### config.mk
export PLATFORM = asap7
export DESIGN_NAME = p18240_clock_ctrl
export DESIGN_NICKNAME = d
export VERILOG_FILES = /design/src/rtl/p18240_clock_ctrl.sv
export SDC_FILE = /design/constraint.sdc
export NUM_CORES = 1
export LEC_CHECK = 0
export BUFFER_PORTS_ARGS = -buffer_cell BUFx2_ASAP7_75t_R
export CAP_MARGIN = 20
export CORE_ASPECT_RATIO = 1.1
export CORE_UTILIZATION = 60
export CORNER = TC
export CTS_CLUSTER_DIAMETER = 10
export CTS_CLUSTER_SIZE = 40
export DETAILED_ROUTE_END_ITERATION = 16
export GPL_ROUTABILITY_DRIVEN = 0
export PLACE_DENSITY = 0.8
export SLEW_MARGIN = 20
export SYNTH_ARGS = -nofsm -noshare
export SYNTH_HDL_FRONTEND = slang
export SYNTH_SLANG_ARGS = --single-unit
### constraint.sdc
# times in ps, capacitances in fF
create_clock -name clock -period 1400 [get_ports clock]
set_input_delay 280 -clock clock [delete_from_list [all_inputs] [get_ports clock]]
set_output_delay 280 -clock clock [all_outputs]
set_load 5 [all_outputs]
### src/rtl/p18240_clock_ctrl.sv
// p18240_clock_ctrl: board-level clock/reset conditioner for the p18240.
// Debounces the raw pushbuttons and generates the processor clock and
// active-low reset from the fast board clock. Supports single-step,
// free-run at a divided rate and a timed reset pulse.
// Optional feature: define P18240_BREAKPOINT_EN to add a PC breakpoint
// (pc, bp_addr, bp_valid) that halts free-run at the end of a high phase.
module p18240_clock_ctrl #(
    parameter int unsigned DB_CYCLES  = 500000,
    parameter int unsigned HALF       = 12500000,
    parameter int unsigned RST_CYCLES = 8
) (
    input  logic        clock,
    input  logic        reset,
    input  logic        key_step,
    input  logic        key_run,
    input  logic        key_rst,
`ifdef P18240_BREAKPOINT_EN
    input  logic [15:0] pc,
    input  logic [15:0] bp_addr,
    input  logic        bp_valid,
`endif
    output logic        cpu_clock,
    output logic        cpu_reset_L,
    output logic        running,
    output logic [15:0] step_count
);

    // key indices within the packed key vectors
    localparam int unsigned K_STEP = 0;
    localparam int unsigned K_RUN  = 1;
    localparam int unsigned K_RST  = 2;

    localparam int unsigned DBW  = $clog2(DB_CYCLES + 1);
    localparam int unsigned CMAX = (HALF > RST_CYCLES) ? HALF : RST_CYCLES;
    localparam int unsigned CW   = $clog2(CMAX + 1);

    localparam logic [DBW-1:0] DB_LAST   = DBW'(DB_CYCLES - 1);
    localparam logic [CW-1:0]  HALF_LAST = CW'(HALF - 1);
    localparam logic [CW-1:0]  RST_LAST  = CW'(RST_CYCLES - 1);

    typedef enum logic [2:0] {
        S_RST,
        S_STOP,
        S_STEP_LO,
        S_RUN_LO,
        S_RUN_HI
    } state_t;

    logic [2:0]     sync1;
    logic [2:0]     sync2;
    logic [2:0]     acc;
    logic [2:0]     press;
    logic [DBW-1:0] db_cnt [3];

    state_t         state;
    logic [CW-1:0]  cnt;
    logic           stop_pend;
    logic           bp_hit;

    // two-flop synchronisers for the asynchronous pushbuttons
    always_ff @(posedge clock or posedge reset) begin
        if (reset) begin
            sync1 <= '1;
            sync2 <= '1;
        end else begin
            sync1 <= {key_rst, key_run, key_step};
            sync2 <= sync1;
        end
    end

    // debouncers: accept a new level after DB_CYCLES consecutive differing
    // samples; emit a one-cycle press pulse on an accepted fall only
    always_ff @(posedge clock or posedge reset) begin
        if (reset) begin
            acc   <= '1;
            press <= '0;
            for (int unsigned i = 0; i < 3; i++) begin
                db_cnt[i] <= '0;
            end
        end else begin
            for (int unsigned i = 0; i < 3; i++) begin
                press[i] <= 1'b0;
                if (sync2[i] == acc[i]) begin
                    db_cnt[i] <= '0;
                end else if (db_cnt[i] == DB_LAST) begin
                    acc[i]    <= sync2[i];
                    db_cnt[i] <= '0;
                    press[i]  <= ~sync2[i];
                end else begin
                    db_cnt[i] <= db_cnt[i] + DBW'(1);
                end
            end
        end
    end

`ifdef P18240_BREAKPOINT_EN
    // breakpoint match, only consulted at the end of a RUN_HI half-period
    always_comb begin
        bp_hit = bp_valid && (pc == bp_addr);
    end
`else
    // no breakpoint hardware in this build
    always_comb begin
        bp_hit = 1'b0;
    end
`endif

    // clock/reset sequencer; all outputs are registered here so cpu_clock
    // leaves a flop directly
    always_ff @(posedge clock or posedge reset) begin
        if (reset) begin
            state       <= S_RST;
            cnt         <= RST_LAST;
            cpu_clock   <= 1'b1;
            cpu_reset_L <= 1'b0;
            running     <= 1'b0;
            step_count  <= '0;
            stop_pend   <= 1'b0;
        end else if (press[K_RST] && (state != S_RST)) begin
            state       <= S_RST;
            cnt         <= RST_LAST;
            cpu_clock   <= 1'b1;
            cpu_reset_L <= 1'b0;
            running     <= 1'b0;
            step_count  <= '0;
            stop_pend   <= 1'b0;
        end else begin
            unique case (state)
                S_RST: begin
                    if (cnt == '0) begin
                        state       <= S_STOP;
                        cpu_reset_L <= 1'b1;
                    end else begin
                        cnt <= cnt - CW'(1);
                    end
                end
                S_STOP: begin
                    if (press[K_RUN]) begin
                        state     <= S_RUN_LO;
                        cpu_clock <= 1'b0;
                        cnt       <= HALF_LAST;
                        running   <= 1'b1;
                        stop_pend <= 1'b0;
                    end else if (press[K_STEP]) begin
                        state     <= S_STEP_LO;
                        cpu_clock <= 1'b0;
                        cnt       <= HALF_LAST;
                    end
                end
                S_STEP_LO: begin
                    if (cnt == '0) begin
                        state      <= S_STOP;
                        cpu_clock  <= 1'b1;
                        step_count <= step_count + 16'd1;
                    end else begin
                        cnt <= cnt - CW'(1);
                    end
                end
                S_RUN_LO: begin
                    if (press[K_RUN]) begin
                        stop_pend <= 1'b1;
                    end
                    if (cnt == '0) begin
                        state      <= S_RUN_HI;
                        cpu_clock  <= 1'b1;
                        step_count <= step_count + 16'd1;
                        cnt        <= HALF_LAST;
                    end else begin
                        cnt <= cnt - CW'(1);
                    end
                end
                S_RUN_HI: begin
                    if (cnt == '0) begin
                        // a run press landing on the final high cycle still
                        // stops here rather than one full period later
                        if (stop_pend || press[K_RUN] || bp_hit) begin
                            state     <= S_STOP;
                            running   <= 1'b0;
                            stop_pend <= 1'b0;
                        end else begin
                            state     <= S_RUN_LO;
                            cpu_clock <= 1'b0;
                            cnt       <= HALF_LAST;
                        end
                    end else begin
                        cnt <= cnt - CW'(1);
                        if (press[K_RUN]) begin
                            stop_pend <= 1'b1;
                        end
                    end
                end
                default: begin
                    state <= S_RST;
                    cnt   <= RST_LAST;
                end
            endcase
        end
    end

endmodule

### asap7_excerpts/config.mk
# Some lines of asap7/config.mk
# A value set with ?= is a default, which the design's own settings replace.
export DONT_USE_CELLS          = *x1p*_ASAP7* *xp*_ASAP7*
export DONT_USE_CELLS          += SDF* ICG*
export PLACE_DENSITY ?= 0.60
export MIN_ROUTING_LAYER       ?= M2
export MIN_CLK_ROUTING_LAYER   ?= M4
export MAX_ROUTING_LAYER       ?= M7
### asap7_excerpts/tech.lef
# Some lines of asap7/lef/asap7_tech_1x_201209.lef
LAYER M2
  TYPE ROUTING ;
  DIRECTION HORIZONTAL ;
  WIDTH 0.018 ;
  PITCH 0.045 0.036 ;
END M2
LAYER M3
  TYPE ROUTING ;
  DIRECTION VERTICAL ;
  PITCH 0.036 ;
  WIDTH 0.018 ;
END M3
LAYER M4
  TYPE ROUTING ;
  DIRECTION HORIZONTAL ;
  PITCH 0.048 ;
  WIDTH 0.024 ;
END M4
LAYER M5
  TYPE ROUTING ;
  DIRECTION VERTICAL ;
  PITCH 0.048 ;
  WIDTH 0.024 ;
END M5
LAYER M6
  TYPE ROUTING ;
  DIRECTION HORIZONTAL ;
  PITCH 0.064 ;
  WIDTH 0.032 ;
END M6
LAYER M7
  TYPE ROUTING ;
  DIRECTION VERTICAL ;
  PITCH 0.064 ;
  WIDTH 0.032 ;
  TYPE ROUTING ;
  DIRECTION VERTICAL ;
END M7
# Some lines of asap7/lef/asap7sc7p5t_28_R_1x_220121a.lef
SITE asap7sc7p5t
  CLASS CORE ;
  SIZE 0.054 BY 0.270 ;
END asap7sc7p5t
### asap7_excerpts/setRC.tcl
# Some lines of asap7/setRC.tcl
# Resistance in kohm and capacitance in fF, per um of wire. Final timing uses extracted values instead.
set_layer_rc -layer M2 -resistance 4.62311E-02 -capacitance 1.84542E-01
set_layer_rc -layer M3 -resistance 3.63251E-02 -capacitance 1.53955E-01
set_layer_rc -layer M4 -resistance 2.03083E-02 -capacitance 1.89434E-01
set_layer_rc -layer M5 -resistance 1.93005E-02 -capacitance 1.71593E-01
set_layer_rc -layer M6 -resistance 1.18619E-02 -capacitance 1.76146E-01
set_layer_rc -layer M7 -resistance 1.25311E-02 -capacitance 1.47030E-01
set_wire_rc -signal -resistance 3.23151E-02 -capacitance 1.73323E-01
set_wire_rc -clock -resistance 5.13971E-02 -capacitance 1.44549E-01
### asap7_excerpts/cells.lib
/* Excerpt of the cell library that the flow read, with its values unchanged. Cells: for some kinds
   of gate, the type with the most total area after synthesis of the first run. It also covers part
   of the worst setup path after layout of the first run. Some of that path's arcs have their delay
   table, with only the index points near the path's slews and loads. The other tables are samples,
   cut to their first index points. Units and nominal conditions, the same in each file, are given
   once. Other cells, attributes and tables are omitted. */
/* asap7/lib/NLDM/asap7sc7p5t_INVBUF_RVT_TT_nldm_220122.lib.gz */
library (asap7sc7p5t_INVBUF_RVT_TT_nldm_211120) {
  delay_model : table_lookup;
  capacitive_load_unit (1,ff);
  leakage_power_unit : "1pW";
  time_unit : "1ps";
  voltage_unit : "1V";
  nom_temperature : 25;
  nom_voltage : 0.7;
  operating_conditions (PVT_0P7V_25C) {
    process : 1;
    temperature : 25;
    voltage : 0.7;
  }
  lu_table_template (delay_template_7x7_x1) {
    variable_1 : input_net_transition;
    variable_2 : total_output_net_capacitance;
  }
  cell (BUFx2_ASAP7_75t_R) {
    area : 0.0729;
    pin (Y) {
      direction : output;
      function : "A";
      max_capacitance : 92.16;
      timing () {
        related_pin : "A";
        timing_sense : positive_unate;
        timing_type : combinational;
        cell_rise (delay_template_7x7_x1) {
          index_1 ("20, 40");
          index_2 ("2.88, 5.76");
          values ( \
            "25.515, 31.5351", \
            "31.04, 37.1229" \
          );
        }
      }
    }
    pin (A) {
      direction : input;
      capacitance : 0.534279;
    }
  }
  cell (INVx1_ASAP7_75t_R) {
    area : 0.04374;
    leakage_power () {
      value : 51.1588;
    }
    pin (Y) {
      direction : output;
      function : "!A";
      max_capacitance : 46.08;
      timing () {
        related_pin : "A";
        timing_sense : negative_unate;
        timing_type : combinational;
        cell_rise (delay_template_7x7_x1) {
          index_1 ("40, 80");
          index_2 ("1.44, 2.88");
          values ( \
            "20.6986, 28.2361", \
            "28.1233, 38.7407" \
          );
        }
      }
    }
    pin (A) {
      direction : input;
      capacitance : 0.619928;
    }
  }
}
/* asap7/lib/NLDM/asap7sc7p5t_SEQ_RVT_TT_nldm_220123.lib */
library (asap7sc7p5t_SEQ_RVT_TT_nldm_220123) {
  lu_table_template (delay_template_7x7) {
    variable_1 : input_net_transition;
    variable_2 : total_output_net_capacitance;
  }
  power_lut_template (passive_power_template_7x1) {
    variable_1 : input_transition_time;
  }
  cell (DFFASRHQNx1_ASAP7_75t_R) {
    area : 0.37908;
    leakage_power () {
      value : 288.555;
    }
    pin (QN) {
      direction : output;
      function : "IQN";
      max_capacitance : 46.08;
      timing () {
        related_pin : "CLK";
        timing_sense : non_unate;
        timing_type : rising_edge;
        cell_fall (delay_template_7x7) {
          index_1 ("5, 10, 20");
          index_2 ("1.44, 2.88, 5.76");
          values ( \
            "58.133, 67.2161, 80.6453", \
            "59.8579, 68.9454, 82.3745", \
            "63.2169, 72.3062, 85.7377" \
          );
        }
      }
    }
    pin (CLK) {
      direction : input;
      capacitance : 0.462899;
      internal_power () {
        when : "(!D * !RESETN * !SETN * !QN)";
        rise_power (passive_power_template_7x1) {
          index_1 ("5, 10");
          values ( \
            "0.267014, 0.264108" \
          );
        }
      }
    }
    pin (D) {
      direction : input;
      capacitance : 0.561679;
    }
    pin (RESETN) {
      direction : input;
      capacitance : 0.73979;
    }
    pin (SETN) {
      direction : input;
      capacitance : 1.07945;
    }
    ff (IQN,IQNN) {
      clear : "!SETN";
      clocked_on : "CLK";
      next_state : "!D";
      preset : "!RESETN";
    }
  }
}
/* asap7/lib/NLDM/asap7sc7p5t_SIMPLE_RVT_TT_nldm_211120.lib.gz */
library (asap7sc7p5t_SIMPLE_RVT_TT_nldm_211120) {
  cell (AND3x1_ASAP7_75t_R) {
    area : 0.08748;
    leakage_power () {
      value : 100.76;
    }
    pin (Y) {
      direction : output;
      function : "(A * B * C)";
      max_capacitance : 46.08;
    }
    pin (A) {
      direction : input;
      capacitance : 0.589755;
    }
    pin (B) {
      direction : input;
      capacitance : 0.553015;
    }
    pin (C) {
      direction : input;
      capacitance : 0.55229;
    }
  }
  cell (NAND2x1_ASAP7_75t_R) {
    area : 0.08748;
    leakage_power () {
      value : 91.2355;
    }
    pin (Y) {
      direction : output;
      function : "(!A) + (!B)";
      max_capacitance : 46.08;
    }
    pin (A) {
      direction : input;
      capacitance : 0.990183;
    }
    pin (B) {
      direction : input;
      capacitance : 0.990331;
    }
  }
  cell (OR3x1_ASAP7_75t_R) {
    area : 0.08748;
    leakage_power () {
      value : 98.7865;
    }
    pin (Y) {
      direction : output;
      function : "(A) + (B) + (C)";
      max_capacitance : 46.08;
    }
    pin (A) {
      direction : input;
      capacitance : 0.591509;
    }
    pin (B) {
      direction : input;
      capacitance : 0.553062;
    }
    pin (C) {
      direction : input;
      capacitance : 0.553348;
    }
  }
}
; The excerpt's cells in the synthesized netlist of the first run
[synth_cells_by_type]
columns = lib_cell, n, total_area_um2
row1 = DFFASRHQNx1, 116, 43.973
row2 = AND3x1, 68, 5.949
row3 = NAND2x1, 55, 4.811
row4 = OR3x1, 39, 3.412
row5 = INVx1, 71, 3.106
row6 = BUFx2, 15, 1.094
row7 = types not in the excerpt (36), 307, 36.465
row8 = total, 671, 98.809

; Cell delays on the worst setup path of the routed design of the first run
; Extracted parasitics: loads include the wires, and delays are computed at the effective capacitance, not at the whole load.
[layout_path_start]
path_type = register to output
launch_clock_arrival_ps = 83.8
[layout_arcs]
columns = lib_cell, arc, edges, wire_delay_in_ps, input_transition_ps, fanout, load_cap_fF, cell_delay_ps, t_out_ps
row1 = DFFASRHQNx1, CLK to QN, rise to fall, 0.0, 14.5, 5, 3.86, 74.9, 158.7
row2 = INVx1, A to Y, fall to rise, 0.2, 45.9, 4, 2.71, 28.8, 187.7
row3 = BUFx2, A to Y, rise to rise, 0.2, 34.5, 1, 5.30, 34.3, 222.1
[layout_path_end]
arrival_ps = 222.8
required_ps = 1120.0
slack_ps = 897.2

==> key figures, run 1 <==
Status
  • Outcome: complete, no violations

Synthesis
  • Cell Area, Synth: 98.8 um^2
  • Compound-gate portion of the synthesized area: 13.4%
  • Post-synth top cells: 116 x DFFASRHQNx1, 71 x INVx1, 68 x AND3x1
  • Cell taking the most area after synthesis: DFFASRHQNx1
  • Main combinational cell family by area after synthesis: simple AND/OR/NAND/NOR gates
  • Synthesis-stage register bit count: 116
  • Synth top area cells: DFFASRHQNx1 45%, AND3x1 6.0%, NAND2x1 4.9%
  • Simple logic cell fraction of the synthesized area: 33.9%
  • Yosys warning total: 1
  • Cell with the most instances after synthesis: DFFASRHQNx1
  • Sequential area share after synthesis: 44.5%
  • Yosys top cell area share: 44.5%
  • Synth Area per Inst: 0.147 um^2
  • Yosys cell types: 42
  • Main flop type after synthesis: DFFASRHQNx1
  • Async S/R FF share, synth: 100%
  • Xor and xnor area share after synthesis: 2.45%
  • Adder-Cell Fraction of Synth Area: 0%
  • Gate count after technology mapping: 671

Setup path
  • Worst setup path class: reg2out
  • CP arrival: 223 ps
  • Launch point of the worst reg-to-reg path: state[2]$_DFFE_PP0P_
  • Crit path from: step_count[0]$_DFFE_PP0P_
  • CP peak stage delay: 75 ps
  • Max stage delay cell, worst path: DFFASRHQNx1
  • Crit path cell chain: INVx1 -> BUFx2
  • CP max FO: 5
  • Buffer and inverter count on the worst path: 2
  • Worst setup EP type: output pin
  • Crit path max-delay family: flip-flops
  • CP startpoint kind: flip-flop
  • Worst endpoint required time: 1120 ps

Clock network
  • Hold-fix buffers, CTS: 0
  • CTS resizes: 0
  • Worst skew pair latency: 84 ps
  • Clock transition at the registers of the reported paths: 15 ps
  • TritonCTS Buffers: 17
  • Setup bufs post-CTS: 0
  • Root buf cell: BUFx4
  • CTS tree: done
  • Deepest clock path buffer count: 2
  • H-tree depth: 4
  • Sink Count: 116

Detailed routing
  • M4 wire len: 159 um
  • DRC violations left: 0
  • Routed Antenna Nets: 0
  • Routed WL: 1750 um
  • M3 wire length: 960 um
  • Via-to-Cell Ratio: 7.57
  • Initial DRC Count: 263
  • Wire length on M2: 596 um
  • Drt wl/cell: 1.92 um
  • Vias: 6903
  • DR pass1 iterations: 4

Timing
  • Worst-Margin Slew: 214 ps
  • Setup violators final: 0
  • Setup Total Neg Slack: 0 ps
  • RSZ-0062 raised after global routing: no
  • Period utilisation layout: 35.9%
  • Crit path time final: 503 ps
  • Max Fclk: 1.99 GHz
  • Slew HR: 33.2%
  • Final Hold Fails: 0
  • Worst Skew: 5.24 ps
  • Slew Limit Fails: 0

Floorplan
  • Number of cell rows: 49
  • DIE AREA: 220 um^2
  • Die width: 14.2 um
  • Area of the core: 161 um^2
  • Initial core utilization: 61.2%
  • Top Ports: 24
  • Die Y-Extent: 15.5 um

GRT
  • Vias in the first global route: 6311
  • Largest net degree at the start of global routing: 66
  • Overflow after GRT: 0
  • Total GRT Usage: 10.0%
  • First-pass GRT wire length: 2910 um

Final layout
  • ANT cells: 0
  • Fillers: 805
  • Post-layout util: 69.0%
  • P&R area growth vs syn: 12.8%
  • Share of post-route cells with drive strength above 1: 23.1%
  • # nets final: 806

Run
  • Max Cap Violations: 0

Placed design
  • Hpwl dp: 1200 um
  • Input/output buffers: 23

Pwr
  • P_int: 0.123 mW
  • Sequential share of power: 32.8%
  • Switching pwr: 0.0526 mW
  • Cell Pwr Density: 1580 mW/mm^2
  • LEAKAGE: 88.3 nW
  • Comb pwr share: 4.1%
  • Worst VDD drop: 0.714 mV
  • Clock share of power: 63.1%
  • Sw Ratio: 29.9%

Min path
  • Hold wc startpoint: sync1[2]$_DFF_PP1_
  • Tightest Hold Check Type: reg2reg
logic make-up (layout without fill, tap and decap cells):
kind of cell,Yosys count,in the layout
AO/OA/AOI/OAI,100,100
XOR/XNOR,15,15
buffers and inverters,99,127
flip-flops,116,116
other,1,116
AND/OR/NAND/NOR,340,340
state kept, by name, indices dropped and copies added (netlist names):
name and flops:
acc 3, cnt 24, cpu_clock 1, cpu_reset_L 1
db_cnt 57, press 3, running 1, state 3
step_count 16, stop_pend 1, sync1 3, sync2 3
worst reg2reg max path, delay by kind of cell, from the launching register on:
| kind | cells | stage delay, ps |
|---|---|---|
| AOI/OAI and AO/OA | 1 | 51 |
| DFF | 1 | 108 |
| and+or+nand+nor | 4 | 263 |
area by class of cell:
class	count	area [um^2]	area share, %
Clock buffer	21	4.13	3.70
Clock inverter	11	1.31	1.18
Inverter	71	3.13	2.81
Multi-Input combinational cell	455	49.2	44.2
Sequential cell	116	44.0	39.5
Tap cell	98	2.86	2.56
Tie cell	116	5.07	4.55
Timing Repair Buffer	24	1.76	1.58
through the flow:
stage | total power [mW] | instances | area [um^2] | hold slack [ps] | worst slack (ps)
final | 0.176 | 912 | 111 | 44.1 | 897
after global routing | 0.181 | 912 | 111 | 44.4 | 889
after CTS | 0.177 | 912 | 111 | 44.7 | 896
after detailed placement | 0.0660 | 880 | 106 | 47.3 | 886
after global placement | 0.0659 | 880 | 106 | 46.8 | 888
after floorplan | 0.0652 | 786 | 104 | 46.6 | 657
power by group through the flow:
stage / clock, mW / combinational [mW] / sequential, mW
2_1_floorplan: 0 / 0.00625 / 0.0589
3_3_place_gp: 0 / 0.00694 / 0.0590
3_5_place_dp: 0 / 0.00701 / 0.0590
4_1_cts: 0.112 / 0.00702 / 0.0577
5_1_grt: 0.115 / 0.00772 / 0.0577
6_report: 0.111 / 0.00715 / 0.0577
cell usage in the layout, fill, tap and decap left out, drive strengths merged, types with 5 or more instances in the layout:
cell and instances:
OR4 26, AND5 16, DFFASRHQN 116, OA21 21, OA31 6, OA211 9
AND3 72, OAI21 17, AOI211 6, OR2 24, NAND2 55, OR3 39
AO21 15, AO211 5, TIEHI 116, XOR2 11, BUF 45, OR5 15
INV 81, NOR2 13, AO31 5, AND4 36, AND2 34, NAND3 6
per-layer routing:
layer | vias up | share of wire [%] | GRT usage, %
M7 | - | 0 | 0
M6 | 0 | 0 | 0
M5 | 0 | 1.8 | 2.45
M4 | 49 | 9.1 | 2.59
M3 | 459 | 55 | 21.4
M2 | 3839 | 34 | 22.4
M1 | 2556 | - | -
path summary, 6_finish.rpt:
kind	endpoint	slack, ps	cells past startpoint
setup / recovery	step_count[0]	897	2
hold / removal	sync2[2]$_DFF_PP1_	44	1
setup reg to reg	cnt[9]$_DFFE_PP0P_	958	5
hold reg to reg	sync2[2]$_DFF_PP1_	44	1
max in group asynchronous	cnt[1]$_DFFE_PP1P_	965	3
min in group asynchronous	step_count[3]$_DFFE_PP0P_	239	2
No activity file was read; power rests on OpenSTA's default activity.
==> run 2: changes to the inputs <==
Settings changed: ABC_AREA set to 1, CORE_UTILIZATION 60 to 57, PLACE_DENSITY 0.8 to 0.79.
Clock period 1400 ps to 456 ps, I/O delays scaled along.
==> key figures, run 2 <==
Pwr
  • Cell Pwr Density: 4370 mW/mm^2 (+180%)
  • LEAKAGE: 95.5 nW (+8.2%)
  • Worst VDD drop: 3.45 mV (+380%)

Min path
  • Hold path endpoint: sync1[1]$_DFF_PP1_
  • Hold wc startpoint: key_run
  • Tightest Hold Check Type: in2reg
  • Hold Crit Depth: 1 (unchanged)

GRT
  • First-pass GRT wire length: 2780 um (-4.5%)
  • Largest net degree at the start of global routing: 46 (-30%)
  • Overflow after GRT: 0 (unchanged)
  • Vias in the first global route: 6322 (+0.17%)
  • Total GRT Usage: 8.55% (-1.4 points)

Clock network
  • Sink Count: 116 (unchanged)
  • Setup bufs post-CTS: 0 (unchanged)
  • Clock transition at the registers of the reported paths: 14 ps (about the same)
  • H-tree depth: 4 (unchanged)
  • CTS resizes: 0 (unchanged)
  • Worst skew pair latency: 83 ps (about the same)
  • Deepest clock path buffer count: 2 (unchanged)
  • Root buf cell: BUFx4
  • Hold-fix buffers, CTS: 0 (unchanged)
  • TritonCTS Buffers: 17 (unchanged)
  • CTS tree: done

Synthesis
  • Sequential area share after synthesis: 41.9% (-2.6 points)
  • Yosys warning total: 1 (unchanged)
  • Main flop type after synthesis: DFFASRHQNx1
  • Cell taking the most area after synthesis: DFFASRHQNx1
  • Synth Area per Inst: 0.131 um^2 (-11%)
  • Synth top area cells: DFFASRHQNx1 42%, NAND2x1 9.7%, NOR2x1 7.0%
  • Gate count after technology mapping: 799 (+19%)
  • Synthesis-stage register bit count: 116 (unchanged)
  • Cell Area, Synth: 105 um^2 (+6.3%)
  • Cell with the most instances after synthesis: INVx1
  • Yosys cell types: 31 (-26%)
  • Post-synth top cells: 135 x INVx1, 116 x DFFASRHQNx1, 116 x NAND2x1
  • Yosys top cell area share: 41.9% (-2.6 points)
  • Async S/R FF share, synth: 100% (unchanged)

Detailed routing
  • DRC violations left: 0 (unchanged)
  • Vias: 6810 (-1.3%)
  • Routed WL: 1620 um (-7.3%)
  • Via-to-Cell Ratio: 6.41 (-15%)
  • Routed Antenna Nets: 0 (unchanged)
  • Initial DRC Count: 169 (-36%)
  • DR pass1 iterations: 3 (-1)
  • Drt wl/cell: 1.53 um (-20%)

Final layout
  • Share of post-route cells with drive strength above 1: 17.0% (-6.1 points)
  • Reg with most FFs: db_cnt
  • # nets final: 954 (+18%)
  • Number of flip-flops in the largest register: 57 (unchanged)
  • Largest registers: db_cnt: 57 flops, cnt: 24 flops, step_count: 16 flops
  • P&R area growth vs syn: 13.3%
  • Fillers: 1004 (+25%)
  • Most common cell after layout, fill and taps aside: INVx1
  • Most frequent cells in the layout: 134 x INVx1, 116 x NAND2x1, 116 x DFFASRHQNx1, 116 x TIEHIx1, 84 x NOR2x1
  • Cell area after layout: 119 um^2 (+6.7%)
  • ANT cells: 0 (unchanged)

Setup path
  • Reg2reg path depth: 11 (+6)
  • CP startpoint kind: flip-flop
  • CP peak stage delay: 79 ps (+4 ps)
  • Worst r2r dst: cnt[9]$_DFFE_PP0P_
  • Max stage delay cell, worst path: DFFASRHQNx1
  • Worst endpoint required time: 529 ps (-591 ps)
  • CP arrival: 453 ps (+231 ps)
  • Crit path cell chain: NAND2x2 -> NOR2x2 -> NAND2x2 -> NOR2x2 -> NAND2x2 -> INVx2 -> NAND2x1 -> OAI21x1 -> BUFx6f -> NAND2x1 -> OAI21x1
  • CP max FO: 41 (+36)
  • Buffer and inverter count on the worst path: 2 (unchanged)
  • Launch point of the worst reg-to-reg path: cnt[0]$_DFFE_PP1P_
  • Crit path top cell by count: NAND2x2
  • Worst setup path class: reg2reg
  • R2r setup slk: 75 ps (-883 ps)
  • Worst setup EP type: flip-flop
  • Crit path max-delay family: simple AND/OR/NAND/NOR gates

Placed design
  • Hpwl dp: 1210 um (+0.30%)
  • Dpl ws: 103 ps (-783 ps)
  • Placed Area: 114 um^2 (+7.7%)
  • Input/output buffers: 23 (unchanged)

Timing
  • Worst Skew: 5.75 ps (+0.509 ps)
  • Final Hold Fails: 0 (unchanged)
  • Slew Limit Fails: 0 (unchanged)
  • RSZ-0062 raised after global routing: no
  • Worst-Margin Slew: 174 ps (-39.6 ps)
  • Crit path setup slack, layout: 75.3 ps (-822 ps)
  • Max Fclk: 2.63 GHz
  • Crit path time final: 381 ps
  • Setup violators final: 0 (unchanged)
  • Setup Total Neg Slack: 0 ps (unchanged)
  • Period utilisation layout: 83.5%
  • Slew HR: 45.5% (+12 points)

Floorplan
  • Number of cell rows: 52 (+6.1%)
  • DIE AREA: 243 um^2 (+10%)
  • Die Y-Extent: 16.2 um (+5.0%)
  • Die width: 14.9 um (+5.0%)
  • Top Ports: 24 (unchanged)
  • Initial core utilization: 58.0% (-3.2 points)
  • Area of the core: 181 um^2 (+12%)

Status
  • Outcome: complete, no violations

Run
  • Max Cap Violations: 0 (unchanged)
==> run 2: cell types whose count changed in the layout (fill, tap and decap cells not counted), sizes merged, moves of 12 or more <==
cell,delta
OR4,-21
OAI21,+40
OR3,-27
AND4,-18
NOR2,+75
XOR2,+12
NAND2,+66
AOI21,+30
AO21,+21
OR5,-15
OR2,-23
AND3,-18
INV,+60
AND5,-14
==> run 2: logic make-up (layout without fill, tap and decap cells) <==
logic type      Yosys count  after routing  synth area share, %
simple gates            349            349                 30.9
compound gates          153            153                 15.8
buf+inv                 152            196                 7.11
flops                   116            116                 41.9
xor+xnor                 28             28                 4.28
other cells               1            116               0.0416
==> run 2: how the worst max path moves through the flow <==
stage | start | endpoint | slack (ps) | depth (start not counted)
final | cnt[0]$_DFFE_PP1P_ | cnt[9]$_DFFE_PP0P_ | 75 | 11
after global routing | cnt[0]$_DFFE_PP1P_ | cnt[12]$_DFFE_PP0P_ | 67 | 11
after detailed placement | cnt[0]$_DFFE_PP1P_ | cnt[9]$_DFFE_PP0P_ | 103 | 10
after floorplan | cnt[0]$_DFFE_PP1P_ | step_count[15]$_DFFE_PP0P_ | 111 | 10
after global placement | cnt[0]$_DFFE_PP1P_ | cnt[7]$_DFFE_PP0P_ | 111 | 10
after CTS | cnt[0]$_DFFE_PP1P_ | cnt[6]$_DFFE_PP0P_ | 99 | 11
==> run 2: worst register-to-register path, delay by kind of cell, from the launching register on <==
| kind | cells | stage delay [ps] |
|---|---|---|
| DFF | 1 | 79 |
| AOI/OAI and AO/OA | 2 | 31 |
| and+or+nand+nor | 7 | 219 |
| buffers and inverters | 2 | 44 |
==> run 2: layout make-up <==
cell class / count / area (um^2) / share of cell area (%)
Clock buffer: 25 / 4.52 / 3.80
Clock inverter: 3 / 0.233 / 0.196
Inverter: 138 / 6.15 / 5.17
Multi-Input combinational cell: 530 / 53.5 / 45.0
Sequential cell: 116 / 44.0 / 37.0
Tap cell: 104 / 3.03 / 2.55
Tie cell: 116 / 5.07 / 4.26
Timing Repair Buffer: 30 / 2.46 / 2.07
==> run 2: where the power goes <==
part / leakage [nW] / internal, mW / total (mW) / switching, mW
registers: 16.8 / 0.174 / 0.176 / 0.00189
logic: 71.9 / 0.00547 / 0.0247 / 0.0192
clock network: 6.82 / 0.202 / 0.320 / 0.119
==> run 2: per-stage QoR <==
| stage | utilization, % | std cells | power, mW | hold slack [ps] |
|---|---|---|---|---|
| after floorplan | - | 914 | 0.200 | 46.6 |
| after global placement | 63.0 | 1034 | 0.204 | 47.3 |
| after detailed placement | 63.0 | 1034 | 0.204 | 47.2 |
| after CTS | 65.7 | 1062 | 0.524 | 6.46 |
| after global routing | 65.7 | 1062 | 0.536 | 3.50 |
| final | 65.7 | 1062 | 0.520 | 9.15 |
==> run 2: metal layers <==
layer | up-vias | wire, um | track usage (%)
M2 | 3793 | 629 | 19.6
M3 | 267 | 864 | 18.1
M4 | 27 | 98 | 1.71
M5 | 0 | 28 | 2.22
M7 | - | 0 | 0
M6 | 0 | 0 | 0
M1 | 2723 | - | -
==> run 3: changes to the inputs <==
Settings changed: CORE_UTILIZATION 57 to 60.
Clock period 456 ps to 380 ps, I/O delays scaled along.
==> key figures, run 3 (synthesis results as in run 2) <==
GRT
  • Total GRT Usage: 9.25% (+0.70 points)
  • Vias in the first global route: 6486 (+2.6%)
  • Overflow after GRT: 0 (unchanged)
  • First-pass GRT wire length: 2840 um (+2.1%)
  • Largest net degree at the start of global routing: 42 (-8.7%)

Clock network
  • Clock transition at the registers of the reported paths: 14 ps (about the same)
  • Worst skew pair latency: 83 ps (about the same)
  • Root buf cell: BUFx4
  • Deepest clock path buffer count: 2 (unchanged)
  • Sink Count: 116 (unchanged)
  • H-tree depth: 4 (unchanged)
  • TritonCTS Buffers: 17 (unchanged)
  • CTS tree: done

Floorplan
  • Initial core utilization: 60.6% (+2.7 points)
  • Area of the core: 173 um^2 (-4.4%)
  • Number of cell rows: 51 (-1.9%)
  • Top Ports: 24 (unchanged)
  • Die Y-Extent: 15.9 um (-2.2%)
  • Die width: 14.6 um (-2.2%)
  • DIE AREA: 232 um^2 (-4.4%)

Detailed routing
  • M4 wire len: 115 um (+17%)
  • M3 wire length: 855 um (-1.0%)
  • DR pass1 iterations: 3 (unchanged)
  • Vias: 6841 (+0.46%)
  • Initial DRC Count: 207 (+22%)
  • Via-to-Cell Ratio: 6.39 (-0.30%)
  • Drt wl/cell: 1.52 um (-0.50%)
  • Routed Antenna Nets: 0 (unchanged)
  • Routed WL: 1630 um (+0.25%)
  • Wire length on M2: 628 um (-0.16%)
  • DRC violations left: 0 (unchanged)

Pwr
  • P_int: 0.469 mW (+23%)
  • LEAKAGE: 97.2 nW (+1.7%)
  • Comb pwr share: 4.7% (about the same)
  • Worst VDD drop: 2.61 mV (-24%)
  • Total Power: 0.644 mW (+24%)
  • Switching pwr: 0.175 mW (+25%)
  • Sw Ratio: 27.2% (+0.33 points)
  • Sequential share of power: 32.7% (-1.0 points)
  • Cell Pwr Density: 5370 mW/mm^2 (+23%)
  • Clock share of power: 62.6% (+1.1 points)

Timing
  • Worst Skew: 5.09 ps (-0.663 ps)
  • Final Hold Fails: 0 (unchanged)
  • Crit path time final: 359 ps (-21.9 ps)
  • Max Fclk: 2.79 GHz (+6.1%)
  • Slew HR: 69.2% (+24 points)
  • Period utilisation layout: 94.4% (+11 points)
  • RSZ-0062 raised after global routing: no
  • Slew Limit Fails: 0 (unchanged)
  • Setup Total Neg Slack: 0 ps (unchanged)
  • Setup violators final: 0 (unchanged)
  • Worst-Margin Slew: 98.5 ps (-75.8 ps)

Setup path
  • Crit path cell chain: NAND2x2 -> NOR2x2 -> NAND2x2 -> NOR2x2 -> NAND2x2 -> INVx2 -> NAND2x1 -> OAI21x1 -> BUFx10 -> NAND2x1 -> OAI21x1
  • Max stage delay cell, worst path: DFFASRHQNx1
  • CP peak stage delay: 79 ps (about the same)
  • Crit path top cell by count: NAND2x2
  • R2r setup slk: 21 ps (-54 ps)
  • Worst setup EP type: flip-flop
  • Worst setup path class: reg2reg
  • CP arrival: 433 ps (-21 ps)
  • CP startpoint kind: flip-flop
  • CP max FO: 41 (unchanged)
  • Worst endpoint required time: 454 ps (-75 ps)

Final layout
  • ANT cells: 0 (unchanged)
  • Most common cell after layout, fill and taps aside: INVx1
  • P&R area growth vs syn: 14.2%
  • # nets final: 961 (+0.73%)
  • Reg with most FFs: db_cnt
  • Most frequent cells in the layout: 134 x INVx1, 116 x NAND2x1, 116 x DFFASRHQNx1, 116 x TIEHIx1, 84 x NOR2x1
  • Number of flip-flops in the largest register: 57 (unchanged)
  • Post-layout util: 69.2% (+3.6 points)
  • Largest registers: db_cnt: 57 flops, cnt: 24 flops, step_count: 16 flops
  • Share of post-route cells with drive strength above 1: 17.9% (+0.86 points)
  • Fin cells: 1070 (+0.75%)

Min path
  • Tightest Hold Check Type: in2reg

Placed design
  • Input/output buffers: 23 (unchanged)
  • Hpwl dp: 1190 um (-1.6%)
  • Placed cell count: 1036 (+0.19%)

Status
  • Outcome: complete, no violations

Run
  • Max Cap Violations: 0 (unchanged)
==> run 3: cell types whose count changed in the layout (fill, tap and decap cells not counted) <==
cell,before,now
BUFx2,26,28
INVx3,3,5
BUFx3,4,8
BUFx6f,3,2
BUFx10,18,20
INVx5,1,2
==> run 3: per-layer routing <==
layer / vias up / part of all wire [%] / GRT usage (%)
M3: 283 / 53 / 19.4
M4: 28 / 7.1 / 2.10
M7: - / 0 / 0
M6: 0 / 0 / 0
M5: 0 / 1.7 / 2.41
M1: 2740 / - / -
M2: 3790 / 39 / 21.3
==> run 3: timing repair <==
item | CTS | global route
hold endpoints to repair | 3 | 0
setup buffers | 0 | 0
resized for setup | 0 | 0
hold buffers | 3 | 0
==> run 3: final timing paths <==
check                                   start               endpoint  depth (start not counted)
max                        cnt[0]$_DFFE_PP1P_    cnt[12]$_DFFE_PP0P_                         11
min reg2reg                sync1[0]$_DFF_PP1_     sync2[0]$_DFF_PP1_                          1
max reg2reg                cnt[0]$_DFFE_PP1P_    cnt[12]$_DFFE_PP0P_                         11
min                                  key_step     sync1[0]$_DFF_PP1_                          2
min in group asynchronous               reset    db_cnt[1]$_DFF_PP0_                          2
max in group asynchronous               reset  cpu_clock$_DFFE_PP1P_                          3
==> run 3: through the flow <==
step,worst slack (ps),cell area [um^2],hold slack (ps)
4_1_cts,33.9,120,8.39
3_3_place_gp,40.3,115,46.9
2_1_floorplan,34.9,110,46.6
3_5_place_dp,34.5,115,47.7
5_1_grt,8.72,120,5.93
6_report,21.2,120,11.6
==> run 3: worst max-delay path, delay by kind of cell (launching register included) <==
family | cells | cell delay [ps]
compound gates | 2 | 29
flops | 1 | 79
buf+inv | 2 | 50
simple gates | 7 | 175
==> run 3: power groups by stage <==
stage               clock (mW)  sequential, mW  combinational, mW
global route             0.421           0.210             0.0329
CTS                      0.409           0.211             0.0301
floorplan                    0           0.215             0.0250
detailed placement           0           0.215             0.0295
finish                   0.404           0.211             0.0304
global placement             0           0.215             0.0294
==> run 3: layout make-up <==
type / count / area (um^2)
clock inverters: 6 / 0.481
tie cells: 116 / 5.07
fillers: 934 / 53.3
multi-input cells: 530 / 53.5
inverters: 138 / 6.15
repair buffers: 37 / 3.09
flip-flops and latches: 116 / 44.0
well taps: 102 / 2.97
clock buffers: 25 / 4.65
